===== config.mk =====
export PLATFORM = ihp-sg13g2
export DESIGN_NAME = g_aetcam_match_encoder_flat
export DESIGN_NICKNAME = d
export VERILOG_FILES = /design/src/rtl/g_aetcam_match_encoder_if.sv /design/src/rtl/g_aetcam_match_encoder.sv /design/src/flat_wrapper.sv
export SDC_FILE = /design/constraint.sdc
export NUM_CORES = 1
export LEC_CHECK = 0
export BUFFER_PORTS_ARGS = -buffer_cell sg13g2_buf_2
export CORE_MARGIN = 24
export CORE_UTILIZATION = 43
export CTS_CLUSTER_SIZE = 4
export DETAILED_ROUTE_END_ITERATION = 12
export PLACE_DENSITY_LB_ADDON = 0.05
export REMOVE_ABC_BUFFERS = 1
export SYNTH_ARGS = -nofsm -noshare
export SYNTH_HDL_FRONTEND = slang
export SYNTH_SLANG_ARGS = --single-unit

===== constraint.sdc =====
create_clock -name clk -period 3.01 [get_ports clk]
set_clock_uncertainty 0.1 [all_clocks]
set_input_delay 0.1505 -clock clk [delete_from_list [all_inputs] [get_ports clk]]
set_output_delay 0.1505 -clock clk [all_outputs]
set_load 0.01 [all_outputs]

===== src/rtl/g_aetcam_match_encoder_if.sv =====
// Search/result bus for the TCAM match encoder: search request, entry-valid write port and result channel.
interface g_aetcam_match_encoder_if #(
    parameter int ENTRIES = 32,
    parameter int WIDTH   = 16
);
    localparam int AW = (ENTRIES > 1) ? $clog2(ENTRIES) : 1;
    localparam int CW = $clog2(ENTRIES + 1);

    logic [ENTRIES*WIDTH-1:0] en_w;
    logic                     s_valid;
    logic                     s_ready;
    logic                     v_wen;
    logic [AW-1:0]            v_addr;
    logic                     v_set;
    logic                     m_valid;
    logic                     m_ready;
    logic                     m_hit;
    logic [AW-1:0]            m_addr;
    logic [CW-1:0]            m_count;

    modport master (
        output en_w, s_valid, v_wen, v_addr, v_set, m_ready,
        input  s_ready, m_valid, m_hit, m_addr, m_count
    );

    modport slave (
        input  en_w, s_valid, v_wen, v_addr, v_set, m_ready,
        output s_ready, m_valid, m_hit, m_addr, m_count
    );
endinterface


===== src/rtl/g_aetcam_match_encoder.sv =====
// Two-stage TCAM match-line priority encoder with per-entry valid bits.
// Optional match popcount on m_count enabled by macro G_AETCAM_MULTI_HIT_COUNT_EN.
module g_aetcam_match_encoder #(
    parameter int ENTRIES = 32,
    parameter int WIDTH   = 16
) (
    input  logic                      clk,
    input  logic                      rst_n,
    g_aetcam_match_encoder_if.slave   bus
);
    localparam int AW = (ENTRIES > 1) ? $clog2(ENTRIES) : 1;
    localparam int CW = $clog2(ENTRIES + 1);

    // Lowest set match line wins; no match yields index 0.
    function automatic logic [AW-1:0] prio_enc(input logic [ENTRIES-1:0] ml);
        logic [AW-1:0] a;
        logic          f;
        a = {AW{1'b0}};
        f = 1'b0;
        for (int i = 0; i < ENTRIES; i++) begin
            if (ml[i] && !f) begin
                a = AW'(i);
                f = 1'b1;
            end else begin
                a = a;
            end
        end
        return a;
    endfunction

`ifdef G_AETCAM_MULTI_HIT_COUNT_EN
    function automatic logic [CW-1:0] popcount(input logic [ENTRIES-1:0] ml);
        logic [CW-1:0] c;
        c = {CW{1'b0}};
        for (int i = 0; i < ENTRIES; i++) begin
            c = c + CW'(ml[i]);
        end
        return c;
    endfunction
`endif

    logic [ENTRIES-1:0] valid_r;
    logic [ENTRIES-1:0] match_s;
    logic               s_ready_s;
    logic               s2_adv_s;
    logic               s1_valid_r;
    logic [ENTRIES-1:0] s1_match_r;
    logic               s2_valid_r;
    logic               s2_hit_r;
    logic [AW-1:0]      s2_addr_r;

    // Match line: every cell of the entry matches and the entry is valid.
    always_comb begin
        match_s = {ENTRIES{1'b0}};
        for (int e = 0; e < ENTRIES; e++) begin
            match_s[e] = (&bus.en_w[e*WIDTH +: WIDTH]) & valid_r[e];
        end
    end

    // Stage advance: S2 drains or is empty; S1 may load whenever S2 can take its content.
    always_comb begin
        s2_adv_s  = !s2_valid_r || bus.m_ready;
        s_ready_s = !s1_valid_r || s2_adv_s;
    end

    // Entry-valid flops; a search in the same cycle sees the pre-write value.
    always_ff @(posedge clk) begin
        if (!rst_n) begin
            valid_r <= {ENTRIES{1'b0}};
        end else if (bus.v_wen) begin
            valid_r[bus.v_addr] <= bus.v_set;
        end else begin
            valid_r <= valid_r;
        end
    end

    // S1: capture match lines on an accepted search.
    always_ff @(posedge clk) begin
        if (!rst_n) begin
            s1_valid_r <= 1'b0;
            s1_match_r <= {ENTRIES{1'b0}};
        end else if (s_ready_s) begin
            s1_valid_r <= bus.s_valid;
            if (bus.s_valid) begin
                s1_match_r <= match_s;
            end else begin
                s1_match_r <= s1_match_r;
            end
        end else begin
            s1_valid_r <= s1_valid_r;
            s1_match_r <= s1_match_r;
        end
    end

    // S2: encode hit and lowest index; held while the consumer stalls.
    always_ff @(posedge clk) begin
        if (!rst_n) begin
            s2_valid_r <= 1'b0;
            s2_hit_r   <= 1'b0;
            s2_addr_r  <= {AW{1'b0}};
        end else if (s2_adv_s) begin
            s2_valid_r <= s1_valid_r;
            if (s1_valid_r) begin
                s2_hit_r  <= |s1_match_r;
                s2_addr_r <= prio_enc(s1_match_r);
            end else begin
                s2_hit_r  <= s2_hit_r;
                s2_addr_r <= s2_addr_r;
            end
        end else begin
            s2_valid_r <= s2_valid_r;
            s2_hit_r   <= s2_hit_r;
            s2_addr_r  <= s2_addr_r;
        end
    end

`ifdef G_AETCAM_MULTI_HIT_COUNT_EN
    logic [CW-1:0] s2_count_r;

    // S2 match count, loaded alongside the encoded index.
    always_ff @(posedge clk) begin
        if (!rst_n) begin
            s2_count_r <= {CW{1'b0}};
        end else if (s2_adv_s && s1_valid_r) begin
            s2_count_r <= popcount(s1_match_r);
        end else begin
            s2_count_r <= s2_count_r;
        end
    end

    assign bus.m_count = s2_count_r;
`else
    assign bus.m_count = {CW{1'b0}};
`endif

    assign bus.s_ready = s_ready_s;
    assign bus.m_valid = s2_valid_r;
    assign bus.m_hit   = s2_hit_r;
    assign bus.m_addr  = s2_addr_r;
endmodule


===== src/flat_wrapper.sv =====
// flat-port wrapper written by rule: the top's interface ports become plain ports
module g_aetcam_match_encoder_flat 
#(
    parameter int ENTRIES = 32,
    parameter int WIDTH   = 16
)
  (clk, rst_n, bus_en_w, bus_s_valid, bus_v_wen, bus_v_addr, bus_v_set, bus_m_ready, bus_s_ready, bus_m_valid, bus_m_hit, bus_m_addr, bus_m_count);
  g_aetcam_match_encoder_if #(.ENTRIES(ENTRIES), .WIDTH(WIDTH)) bus_i ();
  input  logic clk;
  input  logic rst_n;
  input wire logic [$bits(bus_i.en_w)-1:0] bus_en_w;
  input wire logic [$bits(bus_i.s_valid)-1:0] bus_s_valid;
  input wire logic [$bits(bus_i.v_wen)-1:0] bus_v_wen;
  input wire logic [$bits(bus_i.v_addr)-1:0] bus_v_addr;
  input wire logic [$bits(bus_i.v_set)-1:0] bus_v_set;
  input wire logic [$bits(bus_i.m_ready)-1:0] bus_m_ready;
  output wire logic [$bits(bus_i.s_ready)-1:0] bus_s_ready;
  output wire logic [$bits(bus_i.m_valid)-1:0] bus_m_valid;
  output wire logic [$bits(bus_i.m_hit)-1:0] bus_m_hit;
  output wire logic [$bits(bus_i.m_addr)-1:0] bus_m_addr;
  output wire logic [$bits(bus_i.m_count)-1:0] bus_m_count;
  assign bus_i.en_w = bus_en_w;
  assign bus_i.s_valid = bus_s_valid;
  assign bus_i.v_wen = bus_v_wen;
  assign bus_i.v_addr = bus_v_addr;
  assign bus_i.v_set = bus_v_set;
  assign bus_i.m_ready = bus_m_ready;
  assign bus_s_ready = bus_i.s_ready;
  assign bus_m_valid = bus_i.m_valid;
  assign bus_m_hit = bus_i.m_hit;
  assign bus_m_addr = bus_i.m_addr;
  assign bus_m_count = bus_i.m_count;
  g_aetcam_match_encoder #(.ENTRIES(ENTRIES), .WIDTH(WIDTH)) u_core (.clk(clk), .rst_n(rst_n), .bus(bus_i));
endmodule

==> run metrics, run 1 <==
Placer Congestion=0.631; area of the multi-input gates=0.00493 mm2; row cnt=37; Worst EP required=3.07 ns; Reg area=0.00353 mm2; worst-path fanout max=8; setup TNS=0 ns; final net count=1,796; final number of setup-violating endpoints=0; buffers added on ports=530; Placed Cells=1,215; iteration-0 DRC count of the detailed router=387; unrepaired setup endpoints after global routing=false; Max-cap violations=0; CP endpoint kind=register; top_reg_cell synth=dfrbpq_1; Gate Count Post-Synth=619; Max Root-Sink Buffers=2; dpl hpwl=39,100 um; Vias=7,094; P_sw=474 uW; first-pass GRT wire length=60,000 um; number of max-fanout violations in the final report=1; Tcrit/Tclk final=0.587; sw frac=0.169; Area growth syn-to-layout=75.1%; synth top area cells=dfrbpq_1, nand4_1, nand2_1; Worst Hold Class=in2reg; ANT cells=0; Synth Register Bits=72; post-synthesis sequential area ratio=0.399; power per cell area=181 mW/mm2; io pins=537; all-layer global routing usage=0.154; tap cells=0; Metal4 WL=1290 um; CTS clk-pin slew, worst paths=0.03 ns; GRT overflow=0; post-synth top area cell=dfrbpq_1; Chip Height=191 um; Routed WL per cell=34.3 um; final wirelength=43,800 um; Post-synth top cells=nand4_1, nand2_1, dfrbpq_1; critical path's slowest cell=dlygate4sd3_1; vias in the first global route=7,442; clock sinks=72; yosys warns=1; max frequency=0.566 GHz; final critical-path required period=1.77 ns; drt pass-1 iters=5; Synth Cell Area=0.00884 mm2; IR drop worst, VDD=0.00566 V; ratio of cells with drive above 1 in the final layout=0.438; # DRC=0; Final ANT Viol Nets=0; Finished Layout Cells=1,279; count leader, synth=nand4_1; Worst path top cell family by delay=buffers and inverters; WL Metal2=23,900 um; crit path DAT=1.83 ns; root buf cell=buf_8; Die ar.=0.0366 mm2; Final Util=0.774; Cell Area, Placed=0.0141 mm2; Metal3 routed WL=18,600 um; largest net degree at the start of global routing=17; Seq pwr share=0.467; Final Hold Viols=0; final slew viol count=0; Comb power frac=0.128; CTS Buf Count=17; status=finished, violations left; Pleak=397 nW; worst relative slew slack=0.863; Synth cell types=31; Starting Density=0.442; slowest stage delay, CP=0.42 ns; Post-CTS Setup Inserts=0; # fillers=938; crit path cell chain=dlygate4sd3_1 -> buf_2 -> inv_1 -> a21oi_2 -> buf_1 -> buf_1 -> nand4_1 -> dlygate4sd3_1 -> a21oi_1; top-area cell type share of the netlist area=0.399; syn avg cell area=14.3 um2; post-route cell area=0.0155 mm2; Internal=2.33 mW; later-pin clock latency in the skew report=0.29 ns; Core Area=0.0200 mm2; clock share of power=0.406; H-tree Lvls=4; failing checks=max-fanout violations; Vias/cell=5.55; worst path bufs/invs=6; Setup CP Type=in2reg; CTS tree=built; initial antenna violation count=0; die width=191 um; CP startpoint kind=input pin; measured slew at the worst slew-check pin=0.343 ns
[layout by cell type, fill, tap and decap left out, types with 2 or more instances in the layout]
cell           netlist  layout
nand2_2              2       2
nand3b_1             5       5
tielo                1       6
nand2b_1             6       6
nand4_1            129     129
dlygate4sd3_1        0      39
nand2b_2             2       2
nand2_1             84      84
nor3_1               7       7
o21ai_1             30      30
tiehi                1      72
mux2_1              21      21
buf_16               0      16
and2_1              42      42
nor4_2               4       4
a21oi_1             59      59
nor2_1              49      49
buf_2                6     530
nor4_1              39      39
nand3_1              8       8
dfrbpq_1            72      72
nor2b_1              5       5
buf_1               23      24
a21oi_2              2       2
or2_1                3       3
inv_1                9      17
[area by class of cell]
type / count / share of cell area
Clock inverter: 8 / 0.00281
Multi-Input combinational cell: 502 / 0.318
Clock buffer: 17 / 0.0484
Sequential cell: 72 / 0.228
Timing Repair Buffer: 593 / 0.363
Inverter: 9 / 0.00316
Tie cell: 78 / 0.0366
[cells by family after synthesis]
kind of cell / share of synthesized area
multiplexers: 0.0431
other: 0.00164
AND/OR/NAND/NOR: 0.418
flip-flops: 0.399
buffers and inverters: 0.0419
AO/OA/AOI/OAI: 0.0963
[power groups by stage]
stage | combinational [mW] | clock (mW) | sequential, mW
3_3_place_gp | 0.314 | 0 | 1.32
6_report | 0.359 | 1.14 | 1.31
2_1_floorplan | 0.0611 | 0 | 1.32
4_1_cts | 0.350 | 1.15 | 1.31
3_5_place_dp | 0.321 | 0 | 1.32
5_1_grt | 0.384 | 1.19 | 1.31
[flip-flops by register name (all words and copies together) (netlist names)]
register / flops
u_core.bus.m_addr: 5
u_core.s1_match_r: 32
u_core.bus.m_valid: 1
u_core.valid_r: 32
u_core.s1_valid_r: 1
u_core.bus.m_hit: 1
[per-stage QoR]
stage          worst slack, ns  hold slack, ns  power, mW
2_1_floorplan             1.82           0.135       1.38
3_3_place_gp              1.67           0.187       1.63
3_5_place_dp              1.63           0.190       1.64
4_1_cts                   1.30        0.000648       2.80
5_1_grt                   1.17        0.000920       2.88
6_report                  1.24          0.0158       2.80
[timing repair]
action                                 CTS  global route
hold buffers                            38             1
endpoints found under the hold margin   37             1
gates resized for setup                  0             0
[metal layers]
metal,up-vias,share of wire,track usage
Metal5,-,0,0
Metal4,0,0.030,0.00171
Metal3,224,0.43,0.243
Metal2,3254,0.55,0.389
Metal1,3616,-,-
[final timing paths]
path	startpoint	end	slack, ns	cells past startpoint
hold reg to reg	u_core.bus.m_addr[4]	u_core.bus.m_addr[4]	0.20	2
setup reg to reg	u_core.bus.m_valid	u_core.s1_match_r[29]	1.28	7
setup / recovery	bus_s_valid	u_core.s1_match_r[29]	1.24	9
hold / removal	bus_en_w[201]	u_core.s1_match_r[12]	0.02	4
[worst register-to-register path: cells and delay by family, from the launching register on]
kind / cells / stage delay, ns
AO/OA/AOI/OAI: 2 / 0.23
flip-flops: 1 / 0.17
AND/OR/NAND/NOR: 2 / 0.25
buffers and inverters: 3 / 0.84
(Power assumes the default switching activity.)
==> inputs of run 2 (changes only) <==
--- a/config.mk
+++ b/config.mk
@@ -5,9 +5,10 @@
 export SDC_FILE = /design/constraint.sdc
 export NUM_CORES = 1
 export LEC_CHECK = 0
+export ABC_AREA = 1
 export BUFFER_PORTS_ARGS = -buffer_cell sg13g2_buf_2
 export CORE_MARGIN = 24
-export CORE_UTILIZATION = 43
+export CORE_UTILIZATION = 39
 export CTS_CLUSTER_SIZE = 4
 export DETAILED_ROUTE_END_ITERATION = 12
 export PLACE_DENSITY_LB_ADDON = 0.05
==> constraint.sdc (replaced) <==
create_clock -name clk -period 1.7 [get_ports clk]
set_clock_uncertainty 0.1 [all_clocks]
set_input_delay 0.085 -clock clk [delete_from_list [all_inputs] [get_ports clk]]
set_output_delay 0.085 -clock clk [all_outputs]
set_load 0.01 [all_outputs]
==> run 2 against run 1 <==
  * The run still ends with max-fanout violations unresolved
  * Largest power group unchanged
  * Register-to-register slack got worse by 1.1 ns
  * Sequential power is 82% higher
  * Sequential cell count did not move
  * Total power rose by 85%
  * Routed wire length fell by 3.9%
==> run metrics, run 2 <==
all-layer global routing usage=0.137; clock sinks=72; post-synth top area cell=dfrbpq_1; max frequency=0.615 GHz; Setup CP Type=in2reg; final wirelength=42,100 um; yosys warns=1; measured slew at the worst slew-check pin=0.345 ns; worst relative slew slack=0.862; most frequent CP cell=dlygate4sd3_1; Setup WS pre-CTS=0.406 ns; status=finished, violations left; Synth Register Bits=72; Placed Cells=1,259; Reg area=0.00353 mm2; buffers added on ports=530; Final ANT Viol Nets=0; vias in the first global route=7,664; Worst path top cell family by delay=buffers and inverters; Max-cap violations=0; critical path's slowest cell=dlygate4sd3_1; commonest non-fill, non-tap cells in the layout=buf_2, dlygate4sd3_1, nand4_1; syn avg cell area=13.6 um2; Post-synth top cells=nand4_1, nor3_1, a21oi_1, dfrbpq_1, nand2_1; Worst Hold Class=in2reg; IR drop worst, VDD=0.00837 V; area of the multi-input gates=0.00482 mm2; Core Area=0.0221 mm2; crit path DAT=1.69 ns; top-area cell type share of the netlist area=0.402; Chip Height=198 um; largest net degree at the start of global routing=17; failing checks=max-fanout violations; Gate Count Post-Synth=647; Placer Congestion=0.692; Worst EP required=1.76 ns; final worst slack=0.0750 ns; Vias=7,420; dpl hpwl=36,000 um; root buf cell=buf_8; io pins=537; Final Hold Viols=0; final number of setup-violating endpoints=0; Die ar.=0.0392 mm2; Max Root-Sink Buffers=2; CP endpoint kind=register; final slew viol count=0; first-pass GRT wire length=58,800 um; Finished Layout Cells=1,388; CTS clk-pin slew, worst paths=0.03 ns; CP startpoint kind=input pin; Vias/cell=5.35; synth top area cells=dfrbpq_1, nand4_1, nor3_1; post-synthesis sequential area ratio=0.402; worst-path fanout max=1; initial antenna violation count=0; drt pass-1 iters=5; Pleak=472 nW; Area growth syn-to-layout=89.8%; count leader, synth=nand4_1; unrepaired setup endpoints after global routing=false; WHS=0.00661 ns; later-pin clock latency in the skew report=0.29 ns; most common cell after layout, fill and taps aside=buf_2; Synth cell types=25; Starting Density=0.398; Tcrit/Tclk final=0.956; H-tree Lvls=4; Synth Cell Area=0.00878 mm2; GRT overflow=0; # DRC=0; CTS tree=built; die width=198 um; slowest stage delay, CP=0.41 ns; final net count=1,905; crit path cell chain=dlygate4sd3_1 -> buf_2 -> nand3_1 -> dlygate4sd3_1 -> nor4_1 -> dlygate4sd3_1 -> nand2b_1 -> a21oi_1; final critical-path required period=1.63 ns; CTS Buf Count=17; ratio of cells with drive above 1 in the final layout=0.411; number of max-fanout violations in the final report=1; top_reg_cell synth=dfrbpq_1; # fillers=1,039; row cnt=39; Routed WL per cell=30.3 um; iteration-0 DRC count of the detailed router=388; Post-CTS Setup Inserts=0; tap cells=0; ANT cells=0; worst path bufs/invs=4; power per cell area=311 mW/mm2
-- run 2: metal layers --
layer   vias to the layer above  routed length (um)  share of wire  track usage
Metal5                        -                   0              0            0
Metal4                        0                1390          0.033      0.00317
Metal3                      214               17700           0.42        0.209
Metal2                     3325               23000           0.55        0.352
Metal1                     3881                   -              -            -
-- run 2: path summary, 6_finish.rpt --
| path | start | slack (ns) | cells after the start | to |
|---|---|---|---|---|
| setup reg to reg | u_core.bus.m_valid | 0.16 | 8 | u_core.s1_match_r[19] |
| setup / recovery | bus_en_w[73] | 0.07 | 8 | u_core.s1_match_r[4] |
| hold reg to reg | u_core.valid_r[8] | 0.20 | 2 | u_core.valid_r[8] |
| hold / removal | bus_en_w[44] | 0.007 | 5 | u_core.s1_match_r[2] |
-- run 2: repair_timing --
action,in CTS,in global routing
resized for setup,0,1
hold endpoints to repair,42,0
endpoints found under the setup margin,0,1
hold buffers,104,0
-- run 2: report_power, final --
group	total (mW)	switching, mW	internal, mW
sequential	2.39	0.0289	2.36
combinational	0.787	0.313	0.474
clock	2.00	0.582	1.42
total	5.18	0.924	4.26
-- run 2: metrics by stage --
step / area [um2] / utilization / power [mW] / TNS [ns]
6_report: 16700 / 0.755 / 5.18 / 0
4_1_cts: 16700 / 0.754 / 5.18 / 0
5_1_grt: 16700 / 0.755 / 5.34 / 0
3_5_place_dp: 14200 / 0.642 / 3.10 / 0
3_3_place_gp: 14200 / 0.642 / 3.08 / 0
2_1_floorplan: 9110 / - / 2.61 / -11.15
-- run 2: cell families (layout without fill, tap and decap cells) --
logic type | count (synthesis) | after routing | share of synthesized area
compound gates | 115 | 115 | 0.121
flops | 72 | 72 | 0.402
buf+inv | 64 | 729 | 0.0475
simple gates | 394 | 394 | 0.428
other cells | 2 | 78 | 0.00165
-- run 2: layout make-up --
class,count,share of cell area
clock buffer,17,0.0450
clock inverter,8,0.00261
inverter,37,0.0121
multi-input combinational,509,0.290
sequential,72,0.212
tie,78,0.0340
timing repair buffer,667,0.405
-- run 2: worst reg2reg max path: cells and delay by family (launching register included) --
| family | cells | stage delay, ns |
|---|---|---|
| buffers and inverters | 3 | 0.66 |
| AND/OR/NAND/NOR | 3 | 0.34 |
| flip-flops | 1 | 0.20 |
| AO/OA/AOI/OAI | 2 | 0.12 |
==> inputs of run 3 (changes only) <==
--- a/config.mk
+++ b/config.mk
@@ -7,8 +7,10 @@
 export LEC_CHECK = 0
 export ABC_AREA = 1
 export BUFFER_PORTS_ARGS = -buffer_cell sg13g2_buf_2
-export CORE_MARGIN = 24
-export CORE_UTILIZATION = 39
+export CELL_PAD_IN_SITES_DETAIL_PLACEMENT = 0
+export CELL_PAD_IN_SITES_GLOBAL_PLACEMENT = 1
+export CORE_MARGIN = 18
+export CORE_UTILIZATION = 26
 export CTS_CLUSTER_SIZE = 4
 export DETAILED_ROUTE_END_ITERATION = 12
 export PLACE_DENSITY_LB_ADDON = 0.05
==> run 3 against run 2 <==
  * The run ends with negative hold slack, max-fanout violations unresolved
  * Critical endpoint is now u_core.s1_match_r[7]
  * Die area grew 23%
  * Routed wire length is 6.1% lower
  * First-iteration DRC count fell by 21%
  * Hold slack lost 0.010 ns
  * Via count is 3.9% lower
==> run metrics, run 3 (synthesis results as in run 2) <==
worst hold start=bus_en_w[33]; vias in the first global route=7,649; unrepaired setup endpoints after global routing=false; Area growth syn-to-layout=89.5%; ANT cells=0; first-pass GRT wire length=55,700 um; drt pass-1 iters=5; row cnt=48; CTS Buf Count=17; all-layer global routing usage=0.103; Vias/cell=5.15; crit path DAT=1.62 ns; Final Hold Viols=1; Worst Hold Class=in2reg; Post-CTS Setup Inserts=0; reg2reg start=u_core.valid_r[9]; final critical-path required period=1.55 ns; measured slew at the worst slew-check pin=0.356 ns; die width=220 um; hold endpoint=u_core.s1_match_r[2]; CTS clk-pin slew, worst paths=0.03 ns; root buf cell=buf_8; power per cell area=312 mW/mm2; Max Root-Sink Buffers=2; critical path's slowest cell=dlygate4sd3_1; reg2reg setup slack=0.16 ns; initial antenna violation count=0; iteration-0 DRC count of the detailed router=307; GRT overflow=0; Metal4 WL=543 um; Pleak=1150 nW; Placer Congestion=0.681; Max-cap violations=0; Final Util=0.500; clock sinks=72; # fillers=2,047; most frequent CP cell=dlygate4sd3_1; Core Area=0.0333 mm2; Routed WL per cell=28.5 um; dpl hpwl=34,600 um; later-pin clock latency in the skew report=0.30 ns; CP startpoint kind=input pin; WL Metal2=20,300 um; Die ar.=0.0483 mm2; Final ANT Viol Nets=0; FF-to-FF path depth=6; reg2reg end=u_core.s1_match_r[9]; largest net degree at the start of global routing=17; Chip Height=220 um; # DRC=0; Tcrit/Tclk final=0.914; worst relative slew slack=0.858; tap cells=0; H-tree Lvls=4; hold path cells=4; number of max-fanout violations in the final report=1; status=finished, violations left; final wirelength=39,500 um; WHS=-0.00347 ns; worst-path fanout max=1; CTS tree=built; io pins=537; most common cell after layout, fill and taps aside=buf_2; Metal3 routed WL=18,700 um; Setup CP Type=in2reg; Starting Density=0.264; final number of setup-violating endpoints=0; commonest non-fill, non-tap cells in the layout=buf_2, dlygate4sd3_1, nand4_1; buffers added on ports=530; final net count=1,902; ratio of cells with drive above 1 in the final layout=0.414; Worst EP required=1.77 ns; final slew viol count=0; max frequency=0.644 GHz; IR drop worst, VDD=0.0188 V; slowest stage delay, CP=0.40 ns; crit path launch=bus_en_w[121]; CP endpoint kind=register; crit path cell chain=dlygate4sd3_1 -> buf_2 -> nand3_1 -> dlygate4sd3_1 -> nor4_1 -> dlygate4sd3_1 -> nand2b_1 -> a21oi_1; failing checks=negative hold slack, max-fanout violations; Vias=7,132
-- run 3: cell types whose count changed in the layout (fill, tap and decap cells not counted), sizes merged --
cell         change
buf              -2
dlygate4sd3      -1
-- run 3: power breakdown --
group / internal [mW] / switching, mW / total [mW]
logic: 0.473 / 0.305 / 0.778
clock network: 1.42 / 0.605 / 2.03
registers: 2.36 / 0.0280 / 2.39
total: 4.26 / 0.937 / 5.20
-- run 3: worst max path at each step --
stage	slack (ns)	end	cells after the start
global placement	0.47	u_core.bus.m_addr[0]	9
CTS	0.12	u_core.s1_match_r[9]	6
floorplan	-0.37	u_core.s1_match_r[31]	5
detailed placement	0.47	u_core.bus.m_addr[0]	9
global route	0.009	u_core.s1_match_r[9]	6
finish	0.15	u_core.s1_match_r[7]	8
-- run 3: metal layers --
layer | up-vias | GRT usage | share of wire
Metal5 | - | 0 | 0
Metal2 | 3172 | 0.235 | 0.51
Metal3 | 91 | 0.182 | 0.47
Metal1 | 3869 | - | -
Metal4 | 0 | 0.00119 | 0.014
-- run 3: layout make-up --
| class | instances | area [um2] | area share |
|---|---|---|---|
| Clock inverter | 8 | 43.5 | 0.00262 |
| Timing Repair Buffer | 664 | 6730 | 0.405 |
| Clock buffer | 17 | 749 | 0.0450 |
| Inverter | 37 | 201 | 0.0121 |
| Sequential cell | 72 | 3530 | 0.212 |
| Multi-Input combinational cell | 509 | 4820 | 0.290 |
| Tie cell | 78 | 566 | 0.0340 |
-- run 3: critical path, delay by kind of cell --
kind	cells	cell delay (ns)
buf+inv	4	1.20
compound gates	1	0.07
simple gates	3	0.27
-- run 3: through the flow --
step	instance area [um2]	setup slack (ns)	instances	TNS (ns)	power, mW
finish	16600	0.146	1385	0	5.20
global route	16600	0.00862	1385	0	5.38
CTS	16600	0.121	1384	0	5.22
detailed placement	14200	0.468	1257	0	3.10
global placement	14200	0.471	1257	0	3.09
floorplan	9110	-0.369	696	-11.15	2.61
-- run 3: repair_timing --
| action | in CTS | in global routing |
|---|---|---|
| hold endpoints to repair | 46 | 1 |
| setup endpoints to repair | 0 | 0 |
| hold buffers | 102 | 1 |
| resized for setup | 0 | 0 |
